[config.mk]
export PLATFORM = ihp-sg13g2
export DESIGN_NAME = cnt_sequencer
export DESIGN_NICKNAME = d
export VERILOG_FILES = /design/src/rtl/cnt_sequencer.sv
export SDC_FILE = /design/constraint.sdc
export NUM_CORES = 1
export LEC_CHECK = 0
export BUFFER_PORTS_ARGS = -buffer_cell sg13g2_buf_2
export CAP_MARGIN = 20
export CELL_PAD_IN_SITES_DETAIL_PLACEMENT = 0
export CELL_PAD_IN_SITES_GLOBAL_PLACEMENT = 2
export CORE_ASPECT_RATIO = 1.2
export CORE_MARGIN = 22
export CORE_UTILIZATION = 40
export DETAILED_ROUTE_END_ITERATION = 12
export PLACE_DENSITY = 0.95
export SLEW_MARGIN = 40
export SYNTH_ARGS = -nofsm -noshare
export SYNTH_HDL_FRONTEND = slang
export SYNTH_SLANG_ARGS = --single-unit
export TNS_END_PERCENT = 1
[constraint.sdc]
create_clock -name clk -period 2.3 [get_ports clk]
set_input_delay 0.23 -clock clk [delete_from_list [all_inputs] [get_ports clk]]
set_output_delay 0.23 -clock clk [all_outputs]
set_load 0.02 [all_outputs]
[src/rtl/cnt_sequencer.sv]
`default_nettype none
// ============================================================================
//  Module   : cnt_sequencer
//  Purpose  : Command sequencer for a 16-bit up/down counter: load, verify,
//             count to target, report done/err.
//  Revision : 1.0  initial release
// ============================================================================
module cnt_sequencer #(
  parameter int WIDTH       = 16,
  parameter int WDOG_CYCLES = 65540
) (
  input  logic             clk,
  input  logic             rst,
  input  logic             cmd_valid,
  output logic             cmd_ready,
  input  logic [WIDTH-1:0] cmd_start,
  input  logic [WIDTH-1:0] cmd_target,
  input  logic             cmd_dir,
  input  logic             abort,
  input  logic [WIDTH-1:0] cnt_value,
  output logic             ld_cnt,
  output logic             updn_cnt,
  output logic             count_enb,
  output logic [WIDTH-1:0] data_in,
  output logic             busy,
  output logic             done,
  output logic             err
);

  localparam int                WDOG_W     = $clog2(WDOG_CYCLES + 1);
  localparam logic [WDOG_W-1:0] WDOG_LIMIT = WDOG_W'(WDOG_CYCLES);

  localparam logic [2:0] S_IDLE   = 3'd0;
  localparam logic [2:0] S_LOAD   = 3'd1;
  localparam logic [2:0] S_VERIFY = 3'd2;
  localparam logic [2:0] S_RUN    = 3'd3;
  localparam logic [2:0] S_DONE   = 3'd4;
  localparam logic [2:0] S_ERR    = 3'd5;

  logic [2:0]        state_q,   state_d;
  logic [WIDTH-1:0]  start_q,   start_d;
  logic [WIDTH-1:0]  target_q,  target_d;
  logic              dir_q,     dir_d;
  logic [WDOG_W-1:0] wdog_q,    wdog_d;
  logic              ld_cnt_q,  ld_cnt_d;
  logic              updn_q,    updn_d;
  logic [WIDTH-1:0]  data_in_q, data_in_d;
  logic              busy_q,    busy_d;
  logic              done_q,    done_d;
  logic              err_q,     err_d;
  logic              ready_q,   ready_d;

  logic              at_target;
  logic [WIDTH-1:0]  next_value;
  logic              run_enb;
  logic [WDOG_W-1:0] wdog_inc;

  assign at_target  = (cnt_value == target_q);
  assign next_value = dir_q ? (cnt_value + WIDTH'(1)) : (cnt_value - WIDTH'(1));
  assign wdog_inc   = wdog_q + WDOG_W'(1);
  // Enable is combinational from cnt_value so the counter stops exactly on
  // target; abort and reset cut it in the same cycle.
  assign run_enb    = (state_q == S_RUN) && !at_target && !abort && !rst;

  always_comb begin
    state_d   = state_q;
    start_d   = start_q;
    target_d  = target_q;
    dir_d     = dir_q;
    wdog_d    = wdog_q;
    data_in_d = data_in_q;
    updn_d    = updn_q;

    case (state_q)
      S_IDLE: begin
        if (cmd_valid && ready_q) begin
          state_d   = S_LOAD;
          start_d   = cmd_start;
          target_d  = cmd_target;
          dir_d     = cmd_dir;
          data_in_d = cmd_start;
          updn_d    = cmd_dir;
        end
      end
      S_LOAD: begin
        state_d = abort ? S_ERR : S_VERIFY;
      end
      S_VERIFY: begin
        if (abort || (cnt_value != start_q)) begin
          state_d = S_ERR;
        end else if (start_q == target_q) begin
          state_d = S_DONE;
        end else begin
          state_d = S_RUN;
          wdog_d  = '0;
        end
      end
      S_RUN: begin
        wdog_d = wdog_inc;
        // Completion is taken on the last enabled cycle so done follows it directly.
        if (at_target || (run_enb && (next_value == target_q))) begin
          state_d = S_DONE;
        end else if (abort || (wdog_inc == WDOG_LIMIT)) begin
          state_d = S_ERR;
        end
      end
      S_DONE:  state_d = S_IDLE;
      S_ERR:   state_d = S_IDLE;
      default: state_d = S_IDLE;
    endcase

    ld_cnt_d = (state_d != S_LOAD);
    busy_d   = (state_d != S_IDLE);
    done_d   = (state_d == S_DONE);
    err_d    = (state_d == S_ERR);
    ready_d  = (state_d == S_IDLE);
  end

  always_ff @(posedge clk) begin
    if (rst) begin
      state_q   <= S_IDLE;
      start_q   <= '0;
      target_q  <= '0;
      dir_q     <= 1'b0;
      wdog_q    <= '0;
      ld_cnt_q  <= 1'b1;
      updn_q    <= 1'b1;
      data_in_q <= '0;
      busy_q    <= 1'b0;
      done_q    <= 1'b0;
      err_q     <= 1'b0;
      ready_q   <= 1'b1;
    end else begin
      state_q   <= state_d;
      start_q   <= start_d;
      target_q  <= target_d;
      dir_q     <= dir_d;
      wdog_q    <= wdog_d;
      ld_cnt_q  <= ld_cnt_d;
      updn_q    <= updn_d;
      data_in_q <= data_in_d;
      busy_q    <= busy_d;
      done_q    <= done_d;
      err_q     <= err_d;
      ready_q   <= ready_d;
    end
  end

  assign cmd_ready = ready_q;
  assign ld_cnt    = ld_cnt_q;
  assign updn_cnt  = updn_q;
  assign count_enb = run_enb;
  assign data_in   = data_in_q;
  assign busy      = busy_q;
  assign done      = done_q;
  assign err       = err_q;

endmodule
`default_nettype wire

==> results of run 1 <==
## cell families (layout without fill, tap and decap cells)
kind of cell	count (synthesis)	after routing	synth area share [%]
and+or+nand+nor	250	250	30.4
AOI/OAI and AO/OA	114	114	13.8
xor gates and xnor gates	61	61	11.2
DFF	59	59	36.5
buffers and inverters	55	146	7.10
muxes	4	4	0.917
other	1	59	0.0917
## registers in the layout, summed over array words and instances, names as in the netlist
| register | cells |
|---|---|
| state_q | 3 |
| updn_cnt | 1 |
| wdog_q | 17 |
| err | 1 |
| cmd_ready | 1 |
| ld_cnt | 1 |
| data_in | 16 |
| busy | 1 |
| target_q | 16 |
| done | 1 |
| dir_q | 1 |
## worst min-delay path, delay by kind of cell
family,cells,cell delay (ps)
AOI/OAI and AO/OA,1,50
buffers and inverters,1,60
and+or+nand+nor,1,30
## layer usage
layer | wire length [um] | global-route usage (%) | vias up
Metal5 | 0 | 0 | -
Metal1 | - | - | 2174
Metal4 | 537 | 0 | 0
Metal2 | 9730 | 19.4 | 1911
Metal3 | 7800 | 11.3 | 92
## cell usage in the layout, fill, tap and decap left out, drive strengths merged, types with 9 or more instances in the layout
master  synthesis  layout
nand3b         16      16
nand2          82      82
dfrbpq         59      59
nor4           19      19
tiehi           1      59
buf            42     128
nor2           29      29
xnor2          47      47
and2           14      14
nand2b         13      13
nand4          23      23
xor2           14      14
nor3            9       9
nor2b          10      10
inv            13      18
o21ai          26      26
a21oi          72      72
## cell usage after synthesis (2+ instances only)
| library cell | instances |
|---|---|
| nand2_1 | 80 |
| a21oi_1 | 71 |
| dfrbpq_1 | 59 |
| xnor2_1 | 47 |
| nor2_1 | 28 |
| o21ai_1 | 26 |
| buf_1 | 23 |
| nand4_1 | 23 |
| nand3b_1 | 16 |
| and2_1 | 14 |
| xor2_1 | 14 |
| inv_1 | 13 |
| nand2b_1 | 13 |
| nor4_1 | 13 |
| nor2b_1 | 9 |
| a22oi_1 | 8 |
| buf_4 | 8 |
| and4_1 | 7 |
| nand3_1 | 7 |
| nor3_1 | 7 |
| nor4_2 | 6 |
| or2_1 | 6 |
| a221oi_1 | 5 |
| and3_1 | 5 |
| buf_2 | 5 |
| buf_8 | 5 |
| or4_1 | 5 |
| mux2_1 | 4 |
| a21o_1 | 3 |
| nand2_2 | 2 |
| nor3_2 | 2 |
| or4_2 | 2 |
## worst min-delay path by stage
| stage | cells past startpoint | slack (ps) | start | to |
|---|---|---|---|---|
| after floorplan | 2 | 290 | wdog_q[16] | wdog_q[16] |
| after global placement | 2 | 300 | wdog_q[16] | wdog_q[16] |
| after detailed placement | 2 | 320 | wdog_q[1] | wdog_q[1] |
| after CTS | 3 | 90 | cmd_target[8] | target_q[8] |
| after global routing | 3 | 100 | cmd_start[7] | data_in[7] |
| final | 3 | 110 | cmd_start[5] | data_in[5] |
## cell type report
cell class,instances,share of cell area (%)
Multi-Input combinational cell,429,46.6
Sequential cell,59,30.2
Timing Repair Buffer,111,9.86
Clock buffer,17,7.83
Tie cell,59,4.48
Inverter,13,0.740
Clock inverter,5,0.284
## metrics by stage
step / area [sq um] / worst slack [ps] / util [%] / hold slack, ps
3_5_place_dp: 8790 / 358 / 45.4 / 320
6_report: 9570 / 437 / 49.4 / 112
3_3_place_gp: 8790 / 364 / 45.4 / 300
4_1_cts: 9570 / 471 / 49.4 / 94.2
5_1_grt: 9570 / 274 / 49.4 / 99.2
2_1_floorplan: 8340 / 657 / - / 285
## power groups by stage
| stage | Clock [mW] | Sequential [mW] | Combinational, mW |
|---|---|---|---|
| 2_1_floorplan | 0 | 1.56 | 0.352 |
| 3_3_place_gp | 0 | 1.57 | 0.499 |
| 3_5_place_dp | 0 | 1.57 | 0.508 |
| 4_1_cts | 1.45 | 1.56 | 0.510 |
| 5_1_grt | 1.49 | 1.57 | 0.568 |
| 6_report | 1.43 | 1.56 | 0.509 |
==> out/results.ini, run 1 <==
[sta]
skew_ps=6.34
post-route-period-util_pct=81.0
tightest_slew_ps=355
rsz0062_at_grt=no
slew_headroom_pct=85.9
drv_fanout=1
layout_min_cycle_time_ps=1860
fmax_mhz=537
setup_viol=0
final.setup.tns_ps=0
hold_viol=0
report.final.slew_viol_count=0

[final_layout]
drive_gt1_share_pct=15.9
final_cells=693
num_antenna_cells=0
nets=743
final-seq-area_sq_um=2890
area_delta_synth_final_pct=20.8
num-fill-cells=1190
multi_input_area_sq_um=4460

[power_and_ir_drop]
ir_worst_vdd_v=0.00628
switching_share_pct=21.4
leakagePower_nw=653
pwr-share-clk_pct=40.8
p_seq_share_pct=44.6
power_density_nw_per_um2=365
combPwrFrac_pct=14.6
p_int_mw=2.74
switching_power_uw=749
power_mw=3.49

[setup_path]
path_buf_inv=2
endpoint_kind=register
critPathMaxStageDelay_ps=270
path_cells=buf_1 -> buf_1 -> nand4_1 -> nor4_2 -> a21oi_1 -> o21ai_1 -> nand3_1 -> o21ai_1 -> nor2_1
cp_data_required_time_ps=2470
r2r_slack_ps=440
worstSetupPathType=reg -> reg
reg2reg_depth=9
slowest_stage=dfrbpq_1
rr_endpoint=state_q[0]
crit_start=dir_q
path_delay_family=simple AND/OR/NAND/NOR gates
r2r-start=dir_q
cp_num_cells=9
worstPathArrival_ps=2030
critPathLaunchType=register
path_max_fanout=8
crit_end=state_q[0]

[status]
failed_checks=fanout limit
status=finished with violations

[synth]
synthTopCellsByArea=dfrbpq_1, xnor2_1, a21oi_1
synth_area_leader_cell=dfrbpq_1
synth-seq-cells=59
yosys_warnings=1
syn_inst=544
synthFlopType=dfrbpq_1
yosysUniqueCellTypes=40
synth_area_sq_um=7920
synth.top_cell.area_share_pct=36.5
synth-seq-area-share_pct=36.5
synth_area_per_cell_sq_um=14.6

[die]
tap_cells=0
initial_core_util_pct=40.9
fp.coreArea_sq_um=19400
dieArea_sq_um=34200
rows=40
ios=76
die_height_um=198
die_x_um=172

[routing]
ant_nets=0
vias_per_cell=6.03
totalWireLength_um=18100
wl_per_cell_um=26.1
vias=4177
drt_iter0_drc=252
drt-pass1-iter-count=4
drc=0

[global_route]
overflow=0
grt_usage_pct=7.46
antenna_found_initial=0
grt_pass1_vias=4190
grt_pass1_wl_um=28400
grt_max_degree=17

[place]
place.gp.congestion=0.524
dp_hpwl_um=14700
numPlacedInstances=671
numPortBuffers=75

[job]
maxCapViolations=0

[clocking]
clk_pin_slew_ps=30
cts_tree=built
root_buffer=buf_8
cts_resized=0
clk_latency_ps=290
cts_hold_buf=0
cts_setup_buffers=0
clock-sinks=59
cts-buffers-inserted=17
cts_buffer_depth=2
h-tree-depth=4

[worst_hold_path]
worst_hold_path_type=in -> reg

(Power assumes the default switching activity.)
==> inputs of run 2 (changes only) <==
--- a/config.mk
+++ b/config.mk
@@ -11,9 +11,9 @@
 export CELL_PAD_IN_SITES_GLOBAL_PLACEMENT = 2
 export CORE_ASPECT_RATIO = 1.2
 export CORE_MARGIN = 22
-export CORE_UTILIZATION = 40
+export CORE_UTILIZATION = 34
 export DETAILED_ROUTE_END_ITERATION = 12
-export PLACE_DENSITY = 0.95
+export PLACE_DENSITY = 0.9
 export SLEW_MARGIN = 40
 export SYNTH_ARGS = -nofsm -noshare
 export SYNTH_HDL_FRONTEND = slang
==> constraint.sdc (replaced) <==
create_clock -name clk -period 1.5 [get_ports clk]
set_input_delay 0.15 -clock clk [delete_from_list [all_inputs] [get_ports clk]]
set_output_delay 0.15 -clock clk [all_outputs]
set_load 0.02 [all_outputs]
==> run 2 against run 1 <==
The run ends with fanout limit, setup timing unresolved; clock power rose by 56%; worst hold slack worse by 86 ps; via count is 10% higher; clock skew rose by 1.6 ps; combinational power grew 88%; wire length grew 8.8%; register-to-register slack lost 570 ps; sequential power grew 52%; critical path type unchanged; highest routed layer is now Metal5.
==> out/results.ini, run 2 (synthesis gave the netlist of run 1 again) <==
[sta]
setup_viol=16  ; +16
fmax_mhz=613  ; +14%
report.final.slew_viol_count=0  ; unchanged
layout_min_cycle_time_ps=1630  ; -233 ps
tightest_slew_ps=379  ; +24.1 ps
fin_ws_ps=-131  ; -567 ps
drv_fanout=1  ; unchanged
rsz0062_at_grt=yes
hold_viol=0  ; unchanged
slew_headroom_pct=84.9  ; -0.96 points
post-route-period-util_pct=109  ; +28 points
skew_ps=7.91  ; +1.57 ps

[final_layout]
num_antenna_cells=0  ; unchanged
largest_reg_flops=17  ; unchanged
mostFrequentLayoutCells=buf_1, buf_2, nand2_1
final_area_sq_um=10700  ; +12%
nets=863  ; +16%
utilization_pct=46.2  ; -3.1 points
num-fill-cells=1429  ; +20%
drive_gt1_share_pct=19.8  ; +3.9 points
top_register=wdog_q
area_delta_synth_final_pct=35.2
layout_commonest_cell=buf_1

[die]
dieArea_sq_um=38700  ; +13%
tap_cells=0  ; unchanged
rows=44  ; +10%
fp.coreArea_sq_um=23200  ; +19%
ios=76  ; unchanged
die_height_um=211  ; +6.6%
die_x_um=183  ; +6.3%
initial_core_util_pct=34.2  ; -6.7 points

[global_route]
grt_pass1_vias=4711  ; +12%
antenna_found_initial=0  ; unchanged
grt_max_degree=17  ; unchanged
overflow=0  ; unchanged
grt_pass1_wl_um=30500  ; +7.6%
grt_usage_pct=6.97  ; -0.49 points

[place]
place.gp.congestion=0.555  ; +6.0%
numPortBuffers=75  ; unchanged
dp_hpwl_um=16100  ; +9.4%
dpl-instance-area_sq_um=9770  ; +11%

[setup_path]
r2r_slack_ps=-130  ; -570 ps
path_delay_family=simple AND/OR/NAND/NOR gates
critPathMaxStageDelay_ps=200  ; -70 ps
worstSetupPathType=reg -> reg
path_cells=buf_8 -> nor4_2 -> a22oi_1 -> xor2_1 -> nor4_2 -> nand4_1 -> nor4_2 -> nand4_1 -> buf_1 -> nand2_2
path_buf_inv=2  ; unchanged
worstPathArrival_ps=1800  ; -230 ps
endpoint_kind=register
crit_path_frequent_cell=nor4_2
critPathLaunchType=register
slowest_stage=dfrbpq_2
path_max_fanout=3  ; -5
cp_data_required_time_ps=1670  ; -800 ps

[routing]
ant_nets=0  ; unchanged
totalWireLength_um=19700  ; +8.8%
drt_iter0_drc=221  ; -12%
vias=4614  ; +10%
metal3_length_um=8300  ; +6.5%
drt-pass1-iter-count=4  ; unchanged
wl_per_cell_um=24.2  ; -7.3%
drc=0  ; unchanged
vias_per_cell=5.68  ; -5.8%
wl_metal4_um=932  ; +74%
metal2Wirelength_um=10400  ; +6.9%

[clocking]
cts_tree=built
root_buffer=buf_8
cts-buffers-inserted=17  ; unchanged
cts_hold_buf=0  ; unchanged
cts_buffer_depth=2  ; unchanged
clk_pin_slew_ps=30  ; about the same
h-tree-depth=4  ; unchanged
clk_latency_ps=300  ; about the same
clock-sinks=59  ; unchanged

[power_and_ir_drop]
leakagePower_nw=834  ; +28%
ir_worst_vdd_v=0.0166  ; +160%
power_density_nw_per_um2=519  ; +42%
power_mw=5.56  ; +59%

[worst_hold_path]
worst_hold_path_type=in -> reg

[status]
failed_checks=fanout limit, setup timing
status=finished with violations

[job]
maxCapViolations=0  ; unchanged

[run 2: through the flow]
step | hold slack, ps | setup TNS, ps | std cells | worst slack (ps)
finish | 25.8 | -559 | 813 | -131
global route | 2.72 | -2150 | 813 | -258
CTS | 7.81 | -373 | 813 | -115
detailed placement | 301 | -3570 | 789 | -221
global placement | 299 | -3330 | 789 | -190
floorplan | 256 | 0 | 602 | 6.27
[run 2: path summary, 6_finish.rpt]
path	startpoint	end	cells past startpoint
max	dir_q	state_q[2]	10
min	cmd_target[3]	target_q[3]	3
max reg2reg	dir_q	state_q[2]	10
min reg2reg	wdog_q[16]	wdog_q[16]	2
[run 2: worst min-delay path, stage by stage]
cell	delay [ps]
buf_2	60
nand2_1	30
a21oi_1	50
[run 2: where the power goes]
part / total [mW] / internal (mW) / switching (mW)
Clock: 2.23 / 1.60 / 0.627
Sequential: 2.37 / 2.29 / 0.0750
Combinational: 0.959 / 0.421 / 0.539
[run 2: area by class of cell]
class,instances,area [sq um],area share [%]
clock buffer,17,749,7.00
clock inverter,5,27.2,0.254
inverter,13,70.8,0.661
multi-input combinational,429,4550,42.5
sequential,59,2910,27.2
tie,59,428,4.00
timing repair buffer,231,1970,18.4
[run 2: per-layer routing]
metal | part of all wire, % | global-route usage, %
Metal2 | 53 | 17.9
Metal3 | 42 | 10.5
Metal4 | 4.7 | 0.394
Metal5 | 0.036 | 0
[run 2: what timing repair did]
item | 4_1_cts | 5_1_grt
gates cloned | 0 | 0
endpoints found under the hold margin | 0 | 0
pin swaps | 16 | 12
setup endpoints to repair | 23 | 23
setup buffers | 2 | 0
gates resized for setup | 19 | 12
==> inputs of run 3 (changes only) <==
--- a/config.mk
+++ b/config.mk
@@ -14,6 +14,7 @@
 export CORE_UTILIZATION = 34
 export DETAILED_ROUTE_END_ITERATION = 12
 export PLACE_DENSITY = 0.9
+export SKIP_LAST_GASP = 1
 export SLEW_MARGIN = 40
 export SYNTH_ARGS = -nofsm -noshare
 export SYNTH_HDL_FRONTEND = slang
==> run 3 against run 2 <==
The run still ends with fanout limit, setup timing unresolved; critical path depth stayed put; design area grew 0.66%; total power fell by 0.19%; critical path type unchanged.
==> out/results.ini, run 3 (synthesis gave the netlist of run 1 again) <==
[final_layout]
layout_commonest_cell=buf_1
nets=871  ; +0.93%
final_area_sq_um=10800  ; +0.66%
mostFrequentLayoutCells=buf_1, buf_2, nand2_1
largest_reg_flops=17  ; unchanged
drive_gt1_share_pct=17.5  ; -2.3 points
num_antenna_cells=0  ; unchanged
top_register=wdog_q
area_delta_synth_final_pct=36.1

[routing]
wl_per_cell_um=24.0  ; -0.81%
ant_nets=0  ; unchanged
drc=0  ; unchanged
metal3_length_um=8290  ; -0.19%
vias_per_cell=5.63  ; -0.78%
metal2Wirelength_um=10500  ; +0.44%
totalWireLength_um=19700  ; +0.16%
vias=4623  ; +0.20%
drt-pass1-iter-count=4  ; unchanged
drt_iter0_drc=247  ; +12%
wl_metal4_um=940  ; +0.86%

[die]
tap_cells=0  ; unchanged
rows=44  ; unchanged
initial_core_util_pct=34.2  ; unchanged
fp.coreArea_sq_um=23200  ; unchanged
ios=76  ; unchanged
dieArea_sq_um=38700  ; unchanged
die_x_um=183  ; unchanged
die_height_um=211  ; unchanged

[setup_path]
worstPathArrival_ps=1810  ; about the same
endpoint_kind=register
rr_endpoint=state_q[2]
crit_path_frequent_cell=nor4_2
path_cells=buf_8 -> nor4_2 -> a22oi_1 -> xor2_1 -> nor4_2 -> nand4_1 -> nor4_2 -> nand4_1 -> buf_1 -> nand2_2
path_buf_inv=2  ; unchanged
worstSetupPathType=reg -> reg
r2r-start=dir_q
path_max_fanout=3  ; unchanged
r2r_slack_ps=-140  ; about the same
slowest_stage=dfrbpq_2
crit_start=dir_q
crit_end=state_q[2]
cp_data_required_time_ps=1670  ; about the same
path_delay_family=simple AND/OR/NAND/NOR gates
cp_num_cells=10  ; unchanged
reg2reg_depth=10  ; unchanged
critPathMaxStageDelay_ps=200  ; about the same
critPathLaunchType=register

[job]
maxCapViolations=0  ; unchanged

[place]
dpl-instance-area_sq_um=9770  ; unchanged
numPortBuffers=75  ; unchanged
dp_hpwl_um=16100  ; unchanged
pre_cts_ws_ps=-221  ; unchanged
place.gp.congestion=0.555  ; unchanged

[power_and_ir_drop]
switching_share_pct=22.1  ; -0.20 points
ir_worst_vdd_v=0.0165  ; -0.35%
switching_power_mw=1.23  ; -1.1%
p_seq_share_pct=42.6  ; about the same
p_int_mw=4.32  ; about the same
leakagePower_nw=832  ; -0.26%
pwr-share-clk_pct=40.1  ; about the same
power_density_nw_per_um2=515  ; -0.84%
combPwrFrac_pct=17.3  ; about the same

[sta]
hold_viol=0  ; unchanged
report.final.slew_viol_count=0  ; unchanged
post-route-period-util_pct=109  ; +0.56 points
tightest_slew_ps=375  ; -4.15 ps
setup_viol=23  ; +7
rsz0062_at_grt=yes
layout_min_cycle_time_ps=1640  ; +8.46 ps
skew_ps=12.2  ; +4.31 ps
slew_headroom_pct=85.1  ; +0.17 points
fin_ws_ps=-139  ; -8.46 ps
fmax_mhz=610  ; -0.52%
drv_fanout=1  ; unchanged

[worst_hold_path]
worst_hold_path_type=in -> reg

[clocking]
clk_latency_ps=300  ; about the same
cts-buffers-inserted=17  ; unchanged
h-tree-depth=4  ; unchanged
clk_pin_slew_ps=30  ; about the same
clock-sinks=59  ; unchanged
cts_tree=built
cts_buffer_depth=2  ; unchanged
root_buffer=buf_8

[global_route]
grt_max_degree=17  ; unchanged
overflow=0  ; unchanged
antenna_found_initial=0  ; unchanged
grt_usage_pct=6.98  ; +0.013 points
grt_pass1_vias=4712  ; +0.021%
grt_pass1_wl_um=30500  ; unchanged

[status]
status=finished with violations
failed_checks=fanout limit, setup timing

[run 3: worst reg2reg max path, delay by kind of cell, from the launching register on]
family,cells,stage delay [ps]
AND/OR/NAND/NOR,6,850
flip-flops,1,200
buffers and inverters,2,190
AO/OA/AOI/OAI,1,150
XOR/XNOR,1,130
[run 3: repair_timing]
action	CTS	global route
setup buffers	2	0
pin swaps	8	6
endpoints found under the setup margin	23	23
cloned	0	0
hold endpoints to repair	0	8
resized for setup	9	5
hold buffers	0	8
[run 3: metrics by stage]
stage | total power, mW | TNS (ps) | instances | utilization (%) | hold slack (ps)
after global routing | 5.78 | -3410 | 821 | 46.5 | 0.722
final | 5.55 | -1700 | 821 | 46.5 | 24.4
after global placement | 3.29 | -3330 | 789 | 42.2 | 299
after detailed placement | 3.30 | -3570 | 789 | 42.2 | 301
after floorplan | 2.94 | 0 | 602 | - | 256
after CTS | 5.56 | -1300 | 813 | 45.9 | 7.82
[run 3: routing by layer]
metal	GRT usage, %	part of all wire [%]
Metal3	10.4	42
Metal2	18.1	53
Metal5	0	0
Metal4	0.290	4.8
[run 3: cell type report]
cell class	count	area, sq um
Clock buffer	17	749
Clock inverter	5	27.2
Fill cell	1422	12400
Inverter	13	70.8
Multi-Input combinational cell	429	4510
Sequential cell	59	2890
Tie cell	59	428
Timing Repair Buffer	239	2100
[run 3: power by group through the flow]
| stage | logic [mW] | registers [mW] | clock network, mW |
|---|---|---|---|
| 6_report | 0.960 | 2.36 | 2.23 |
| 3_3_place_gp | 0.909 | 2.38 | 0 |
| 2_1_floorplan | 0.540 | 2.40 | 0 |
| 4_1_cts | 0.943 | 2.36 | 2.26 |
| 3_5_place_dp | 0.922 | 2.38 | 0 |
| 5_1_grt | 1.06 | 2.37 | 2.35 |
[run 3: how the worst min path moves through the flow]
stage,startpoint,to,cells after the start,slack (ps)
4_1_cts,cmd_target[5],target_q[5],3,8
5_1_grt,cmd_target[1],target_q[1],3,0.7
3_5_place_dp,wdog_q[16],wdog_q[16],2,300
2_1_floorplan,cmd_dir,updn_cnt,2,260
3_3_place_gp,wdog_q[16],wdog_q[16],2,300
6_report,rst,state_q[0],2,20
